--- src/rtl/addrc_pkg.sv ---
// Shared constants and state encoding for the addRC slice server.
package addrc_pkg;
  localparam int W     = 25;
  localparam int DEPTH = 64;
  localparam int AW    = 6;

  typedef enum logic [1:0] {
    S_LOAD   = 2'd0,
    S_RUN    = 2'd1,
    S_DRAIN  = 2'd2,
    S_UNLOAD = 2'd3
  } state_t;

  function automatic logic [AW-1:0] ptr_inc(input logic [AW-1:0] p);
    return p + AW'(1);
  endfunction
endpackage

--- src/rtl/addrc_slice_server_slice_bank.sv ---
// One slice line store: synchronous write, combinational read, contents never reset.
module slice_bank
  import addrc_pkg::*;
#(
  parameter int BW     = W,
  parameter int BDEPTH = DEPTH,
  parameter int BAW    = AW
) (
  input  logic           clk,
  input  logic           we_i,
  input  logic [BAW-1:0] waddr_i,
  input  logic [BW-1:0]  wdata_i,
  input  logic [BAW-1:0] raddr_i,
  output logic [BW-1:0]  rdata_o
);
  logic [BW-1:0] mem_q [BDEPTH];

  always_ff @(posedge clk) begin
    if (we_i) mem_q[waddr_i] <= wdata_i;
  end

  assign rdata_o = mem_q[raddr_i];
endmodule

--- src/rtl/addrc_slice_server.sv ---
// Memory-side partner of the addRC round engine: load, run, drain, unload.
// Optional macro ADDRC_SRV_CHECK_EN adds a sticky err[1:0] (overrun, short run).
module addrc_slice_server
  import addrc_pkg::*;
(
  input  logic          clk,
  input  logic          rst,
  input  logic          load_valid,
  output logic          load_ready,
  input  logic [W-1:0]  load_data,
  output logic          addrc_en,
  input  logic          donee,
  input  logic [AW-1:0] cnt_value,
  output logic [W-1:0]  line_in,
  input  logic          write_enable,
  input  logic [W-1:0]  write_value,
  output logic          out_valid,
  input  logic          out_ready,
  output logic [W-1:0]  out_data,
  output logic          busy
`ifdef ADDRC_SRV_CHECK_EN
  ,
  output logic [1:0]    err
`endif
);
  state_t        state_q, state_d;
  logic [AW-1:0] ld_ptr_q, ld_ptr_d;
  logic [AW-1:0] wr_ptr_q, wr_ptr_d;
  logic [AW-1:0] rd_ptr_q, rd_ptr_d;
  logic          donee_q;
  logic          addrc_en_q, addrc_en_d;
  logic          out_valid_q, out_valid_d;
  logic [W-1:0]  out_data_q, out_data_d;

  logic          load_fire, donee_rise, cap_we, unload_fire;
  logic [AW-1:0] out_raddr;
  logic [W-1:0]  out_rdata;

  assign load_ready  = (state_q == S_LOAD);
  assign busy        = (state_q != S_LOAD);
  assign load_fire   = load_valid & load_ready;
  assign donee_rise  = donee & ~donee_q;
  assign cap_we      = write_enable & (state_q == S_RUN);
  assign unload_fire = out_ready & out_valid_q;
  assign out_raddr   = (state_q == S_DRAIN) ? '0 : rd_ptr_q;

  slice_bank u_in_bank (
    .clk     (clk),
    .we_i    (load_fire),
    .waddr_i (ld_ptr_q),
    .wdata_i (load_data),
    .raddr_i (cnt_value),
    .rdata_o (line_in)
  );

  slice_bank u_out_bank (
    .clk     (clk),
    .we_i    (cap_we),
    .waddr_i (wr_ptr_q),
    .wdata_i (write_value),
    .raddr_i (out_raddr),
    .rdata_o (out_rdata)
  );

  always_comb begin
    state_d     = state_q;
    ld_ptr_d    = ld_ptr_q;
    wr_ptr_d    = wr_ptr_q;
    rd_ptr_d    = rd_ptr_q;
    addrc_en_d  = addrc_en_q;
    out_valid_d = out_valid_q;
    out_data_d  = out_data_q;
    case (state_q)
      S_LOAD: begin
        if (load_fire) begin
          ld_ptr_d = ptr_inc(ld_ptr_q);
          if (ld_ptr_q == AW'(DEPTH - 1)) begin
            state_d    = S_RUN;
            addrc_en_d = 1'b1;
          end
        end
      end
      S_RUN: begin
        if (cap_we) wr_ptr_d = ptr_inc(wr_ptr_q);
        if (donee_rise) begin
          addrc_en_d = 1'b0;
          state_d    = S_DRAIN;
        end
      end
      S_DRAIN: begin
        out_data_d  = out_rdata;
        rd_ptr_d    = AW'(1);
        out_valid_d = 1'b1;
        state_d     = S_UNLOAD;
      end
      S_UNLOAD: begin
        // rd_ptr has wrapped back to 0 exactly while line 63 is on display
        if (unload_fire) begin
          if (rd_ptr_q == '0) begin
            out_valid_d = 1'b0;
            wr_ptr_d    = '0;
            state_d     = S_LOAD;
          end else begin
            out_data_d = out_rdata;
            rd_ptr_d   = ptr_inc(rd_ptr_q);
          end
        end
      end
      default: state_d = S_LOAD;
    endcase
  end

  always_ff @(posedge clk or posedge rst) begin
    if (rst) begin
      state_q     <= S_LOAD;
      ld_ptr_q    <= '0;
      wr_ptr_q    <= '0;
      rd_ptr_q    <= '0;
      donee_q     <= 1'b0;
      addrc_en_q  <= 1'b0;
      out_valid_q <= 1'b0;
      out_data_q  <= '0;
    end else begin
      state_q     <= state_d;
      ld_ptr_q    <= ld_ptr_d;
      wr_ptr_q    <= wr_ptr_d;
      rd_ptr_q    <= rd_ptr_d;
      donee_q     <= donee;
      addrc_en_q  <= addrc_en_d;
      out_valid_q <= out_valid_d;
      out_data_q  <= out_data_d;
    end
  end

  assign addrc_en  = addrc_en_q;
  assign out_valid = out_valid_q;
  assign out_data  = out_data_q;

`ifdef ADDRC_SRV_CHECK_EN
  localparam logic [AW:0] FULL = (AW + 1)'(DEPTH);

  logic [AW:0] wr_cnt_q, wr_cnt_d;
  logic [AW:0] captured;
  logic [1:0]  err_q, err_d;

  // Saturating count of captures this run; the donee-cycle write counts too
  assign captured = wr_cnt_q + {{AW{1'b0}}, cap_we};

  always_comb begin
    wr_cnt_d = wr_cnt_q;
    err_d    = err_q;
    if (state_q == S_LOAD) wr_cnt_d = '0;
    if (cap_we) begin
      if (wr_cnt_q == FULL) err_d[0] = 1'b1;
      else                  wr_cnt_d = wr_cnt_q + (AW + 1)'(1);
    end
    if ((state_q == S_RUN) && donee_rise && (captured < FULL)) err_d[1] = 1'b1;
  end

  always_ff @(posedge clk or posedge rst) begin
    if (rst) begin
      wr_cnt_q <= '0;
      err_q    <= '0;
    end else begin
      wr_cnt_q <= wr_cnt_d;
      err_q    <= err_d;
    end
  end

  assign err = err_q;
`endif
endmodule

--- config.mk ---
export PLATFORM = asap7
export DESIGN_NAME = addrc_slice_server
export DESIGN_NICKNAME = d
export VERILOG_FILES = /design/src/rtl/addrc_pkg.sv /design/src/rtl/addrc_slice_server_slice_bank.sv /design/src/rtl/addrc_slice_server.sv
export SDC_FILE = /design/constraint.sdc
export NUM_CORES = 2
export LEC_CHECK = 0
export ABC_AREA = 1
export BUFFER_PORTS_ARGS = -buffer_cell BUFx2_ASAP7_75t_R
export CAP_MARGIN = 20
export CORE_MARGIN = 1
export CORE_UTILIZATION = 60
export CORNER = TC
export DETAILED_ROUTE_END_ITERATION = 12
export PLACE_DENSITY_LB_ADDON = 0.25
export SLEW_MARGIN = 10
export SYNTH_ARGS = -nofsm -noshare
export SYNTH_HDL_FRONTEND = slang
export SYNTH_SLANG_ARGS = --single-unit
export TNS_END_PERCENT = 50
--- constraint.sdc ---
# times in ps, capacitances in fF
create_clock -name clk -period 345 [get_ports clk]
set_input_delay 34.5 -clock clk [delete_from_list [all_inputs] [get_ports clk]]
set_output_delay 34.5 -clock clk [all_outputs]
set_load 5 [all_outputs]
Word-level counts from Yosys, hierarchy flattened. Memory sizes are Yosys's and may differ from the RTL's. Cells that the tools add are included.

Muxes and demuxes: 28. Reductions and logical operators: 12. $add $sub $neg: 3. Bitwise operators: 5. Equality and inequality tests: 11.

Operators by type and width (count): 25-bit two-way mux (2); 25-bit case mux with 2 select lines (1); 6-bit two-way mux (6); 6-bit case mux with 2 select lines (2); 6-bit by 1-bit adder with 6-bit output (second input constant) (3); 2-bit two-way mux (5); 2-bit inequality test (second input constant) (5); 1-bit two-way mux (9); 2-bit case mux with 4 select lines (1); 4-bit AND reduction (2); 2-bit nonzero test (4); 6-bit equality test (second input constant) (1); 6-bit logical NOT (1); 3-bit AND reduction (2); 5-bit AND reduction (1); 1-bit AND (4); 2-bit equality test (second input constant) (2); 2-bit by 1-bit inequality test with 1-bit output (second input constant) (2); 1-bit case mux with 2 select lines (2); 2-bit by 1-bit equality test with 1-bit output (second input constant) (1); 2-bit logical NOT (1); 2-bit AND reduction (1); 1-bit NOT (1).

Logic and storage cells: 69. Flip-flop bits (word level): 48. Bits in writable memories: 3200. Memories: 2. Input port bits: 62. Output and inout bits: 54.

Memory list: u_in_bank.mem_q (depth 64, width 25, rd ports 1, clocked after memory_dff 0, write ports 1, RTL line addrc_slice_server_slice_bank.sv:16) `logic [BW-1:0] mem_q [BDEPTH];`; u_out_bank.mem_q (depth 64, width 25, rd ports 1, clocked after memory_dff 0, write ports 1, RTL line addrc_slice_server_slice_bank.sv:16).

Logic depth before layout (Yosys ltp). An unclocked memory read counts as a cell.

Word-level depth: 6. Gate-level depth with buffers: 13.

Hierarchy. A second synthesis with hierarchy kept.

Cell total of the unflattened synthesis: 18130. Area total of the unflattened synthesis: 2385.434 um^2.

Modules (own cells, without submodules): slice_bank (times used 2, area each 1173.690 um^2, cells each 8930); addrc_slice_server (times used 1, area each 38.054 um^2, cells each 270).

Worst setup path before layout. OpenSTA, ideal clock, no wires.

Kind: reg2reg. From: register state_q[1]. To: register out_data_q[15], in the netlist out_data[15]. Setup time: 24.8 ps. Slack: 28.6 ps. Cell stages (with the launch flop): 14. Clock period less this slack: 316.4 ps. Arrival time: 291.6 ps. Required time: 320.2 ps. Path through: DFFASRHQNx1 -> BUFx6f -> INVx4 -> AOI21x1 -> BUFx3 -> BUFx3 -> BUFx3 -> AOI21x1 -> OAI21x1 -> AOI21x1 -> AOI21x1 -> NAND2x1 -> AOI21x1 -> AOI21x1.

Cells in the longest elaborated chain, start to end: 6.

RTL lines: from (decl) (RTL line addrc_slice_server.sv:26) `state_t state_q, state_d;`; from (signal assigned) (RTL line addrc_slice_server.sv:124) `state_q <= state_d;`; 2-bit equality test (RTL line addrc_slice_server.sv:45, addrc_slice_server.sv:73); 6-bit two-way mux (RTL line addrc_slice_server.sv:45) `assign out_raddr = (state_q == S_DRAIN) ? '0 : rd_ptr_q;`; memory 64 x 25 bit; 25-bit two-way mux (RTL line addrc_slice_server.sv:99) `if (rd_ptr_q == '0) begin`; 25-bit two-way mux (RTL line addrc_slice_server.sv:98) `if (unload_fire) begin`; 25-bit case mux with 2 select lines (RTL line addrc_slice_server.sv:73) `case (state_q)`; to (signal assigned) (RTL line addrc_slice_server.sv:131) `out_data_q <= out_data_d;`; to (decl) (RTL line addrc_slice_server.sv:33) `logic [W-1:0] out_data_q, out_data_d;`.

Several ways; a longest one is shown, not always the timed one. The select of a mux whose other input is x is not followed. A chain may end at the register's enable or synchronous reset.

Worst setup path after layout.
From: memory u_in_bank.mem_q[51][14] (netlist name). To: output line_in[14].

Cells in the longest elaborated chain, start to end: 1.

RTL lines: from (decl) (RTL line addrc_slice_server_slice_bank.sv:16); memory 64 x 25 bit; to (decl) (RTL line addrc_slice_server.sv:14) `output logic [W-1:0] line_in,`.

Every way passes these cells.

==> impl_metrics.env <==
export IMPL_crit_required_ps=311
export IMPL_violations="negative setup slack"
export IMPL_cts_buffers=177
export IMPL_p_per_area_nw_per_um2=20300
export IMPL_rsz0062_at_grt="true"
export IMPL_p_leak_uw=2.41
export IMPL_period_share=1.26
export IMPL_cts_clk_slew_worst_paths_ps=19
export IMPL_setup_violations_final=1757
export IMPL_avgRoutedWirePerCell_um=2.99
export IMPL_setup_slack_ps=-89.4
export IMPL_synth_avg_cell_area_um2=0.130
export IMPL_dr_pass1_iters=5
export IMPL_maxSlewHeadroom=0.130
export IMPL_yosysWarnings=1
export IMPL_path_class="flop to output pin"
export IMPL_multi_input_area_um2=1160
export IMPL_worst_pin_slew_ps=279
export IMPL_drive_gt1_frac=0.207
export IMPL_hp_class="input pin to async pin"
export IMPL_crit_fanout=2
export IMPL_fin_skew_ps=15.1
export IMPL_status="finished, violations left"
export IMPL_hold_viol=0
export IMPL_ys_seq_area_frac=0.419
export IMPL_via_per_inst=8.36
export IMPL_tritoncts="built"
export IMPL_placedCellCount=17800
export IMPL_h_tree_depth=4
export IMPL_globalplace_congestion=0.592
export IMPL_nFillCells=18500
export IMPL_finalCriticalPeriod_ps=434
export IMPL_grt_pass1_vias=136000
export IMPL_postSynthCellCount=17400
export IMPL_dp_hpwl_um=36300
export IMPL_die_area_um2=4040
export IMPL_coreArea_um2=3770
export IMPL_clk_path_buf_depth=4
export IMPL_drtIter0Drc=3106
export IMPL_r2r_end="out_data[9]"
export IMPL_diodes=0
export IMPL_final_cells=18700
export IMPL_max_cap_viol_count=0
export IMPL_die_h_um=63.5
export IMPL_ys_seq_elements=3248
export IMPL_layout_area_overhead_vs_synth_pct=9.78
export IMPL_row_count=227
export IMPL_slew_violations=0
export IMPL_regArea_um2=951
export IMPL_rr_startpoint="state_q[0]"
export IMPL_io_buffers=115
export IMPL_grt_pass1_wl_um=80500
export IMPL_synth_main_ff_cell="DFFHQNx1"
export IMPL_ios=116
export IMPL_fmax_ghz=2.30
export IMPL_reg2reg_depth=15
export IMPL_critPathCaptureType="output pin"
export IMPL_track_usage=0.157
export IMPL_cp_start_kind="flop"
export IMPL_rrSetupSlack_ps=-78
export IMPL_crit_arrival_ps=400
export IMPL_crit_path_start="u_in_bank.mem_q[51][14]"
export IMPL_grt_max_degree=69
export IMPL_clock_latency_ps=132
export IMPL_cts_root_buf="BUFx16f"
export IMPL_ir_drop_mv=9.57
export IMPL_wl_um=55900
export IMPL_nNetsFinal=18000
export IMPL_synth_cell_types=31
export IMPL_drtAntennaViolNets=0
export IMPL_synthesis_area_um2=2270
export IMPL_overflow=0
export IMPL_die_w_um=63.5
export IMPL_power_uw=50600
export IMPL_synthArstFlopShare=0.0148
export IMPL_clock_sinks=3248
export IMPL_drc=0
export IMPL_vias=156000
export IMPL_initial_core_util=0.603
==> placed cells by master, fill, tap and decap left out, types with 56 or more instances in the layout <==
master / count
BUFx12f: 157
BUFx4f: 76
BUFx10: 56
BUFx24: 186
BUFx2: 335
AO21x2: 207
NAND2x1: 1168
OAI22x1: 187
AO21x1: 4156
BUFx6f: 667
AOI21x1: 1393
BUFx3: 703
NOR2x2: 185
OAI21x1: 716
NOR2x1: 3087
AND2x2: 629
OA21x2: 351
DFFHQNx1: 3200
INVx1: 234
==> cell families (layout without fill, tap and decap cells) <==
logic type	Yosys count	count (layout)	share of synthesized area
AO/OA/AOI/OAI	7012	7012	0.306
flip-flops	3248	3248	0.419
buffers and inverters	1979	2530	0.0718
AND/OR/NAND/NOR	5189	5189	0.204
XOR/XNOR	5	5	0.000353
other	1	48	0.0000193
==> layer usage <==
metal	GRT usage	vias up	wire length, um
M1	-	58600	-
M2	0.369	87100	19300
M3	0.344	9900	29000
M4	0.0229	755	6240
M5	0.0221	24	1190
M6	0.00135	17	62
M7	0.00314	-	134
==> area by class of cell <==
cell class	instances	area share
Timing Repair Buffer	1958	0.0989
Clock inverter	42	0.00210
Sequential cell	3248	0.382
Inverter	259	0.00486
Tie cell	48	0.000842
Tap cell	683	0.00799
Multi-Input combinational cell	12200	0.467
Clock buffer	271	0.0368
==> how the worst max path moves through the flow <==
| stage | end | slack [ps] | cells past startpoint |
|---|---|---|---|
| floorplan | out_data[15] | 29 | 13 |
| global placement | line_in[15] | -50 | 12 |
| detailed placement | line_in[15] | -52 | 12 |
| CTS | line_in[13] | -105 | 8 |
| global route | line_in[14] | -105 | 8 |
| finish | line_in[14] | -89 | 8 |
==> cell usage after synthesis, types with 25 or more instances <==
library cell	count	area, um2
AO21x1	4163	364
DFFHQNx1	3200	933
NOR2x1	3167	277
AOI21x1	1393	162
NAND2x1	1202	105
BUFx2	1030	75.1
OAI21x1	716	83.5
AND2x2	633	55.4
OA21x2	351	35.8
BUFx3	341	29.8
INVx1	246	10.8
BUFx6f	215	31.3
AO21x2	200	20.4
OAI22x1	187	27.3
NOR2x2	105	15.3
BUFx4f	90	10.5
DFFASRHQNx1	48	18.2
BUFx4	29	2.96
AND3x1	25	2.19
NAND3x1	25	4.01
==> through the flow <==
| stage | utilization | cell area (um2) | setup TNS (ps) | hold WS (ps) | setup slack (ps) |
|---|---|---|---|---|---|
| detailed placement | 0.612 | 2310 | -29340 | 54.7 | -51.7 |
| global placement | 0.612 | 2310 | -23729 | 54.9 | -50.5 |
| global route | 0.662 | 2490 | -43382 | 14.0 | -105 |
| finish | 0.662 | 2490 | -26865 | 23.2 | -89.4 |
| CTS | 0.653 | 2460 | -4816 | 0.145 | -105 |
| floorplan | - | 2270 | 0 | 24.1 | 28.6 |
==> timing repair <==
| item | 4_1_cts | 5_1_grt |
|---|---|---|
| hold endpoints to repair | 2741 | 0 |
| pin swaps | 244 | 205 |
| hold buffers | 229 | 0 |
| endpoints found under the setup margin | 2406 | 2254 |
| setup buffers | 141 | 105 |
| gates resized for setup | 379 | 345 |
| cloned | 63 | 68 |
==> power breakdown <==
part / internal [uW] / leakage, uW / switching (uW) / total, uW
sequential: 17600 / 0.700 / 2570 / 20200
clock: 5980 / 0.152 / 4090 / 10100
combinational: 9980 / 1.55 / 10400 / 20400
total: 33600 / 2.41 / 17100 / 50600
==> state kept, by name, indices dropped and copies added, names as in the netlist <==
signal / count
rd_ptr_q: 6
u_in_bank.mem_q: 1600
donee_q: 1
state_q: 2
out_data: 25
addrc_en: 1
ld_ptr_q: 6
u_out_bank.mem_q: 1600
out_valid: 1
wr_ptr_q: 6
==> critical path, stage by stage, from the launching register on <==
cell and delay [ps]:
DFFHQNx1 55, AO21x1 24, AO21x1 23, AND2x2 20
AO21x1 25, AOI21x1 26, OAI21x1 25, NAND2x1 34
BUFx3 31
(Power assumes the default switching activity.)
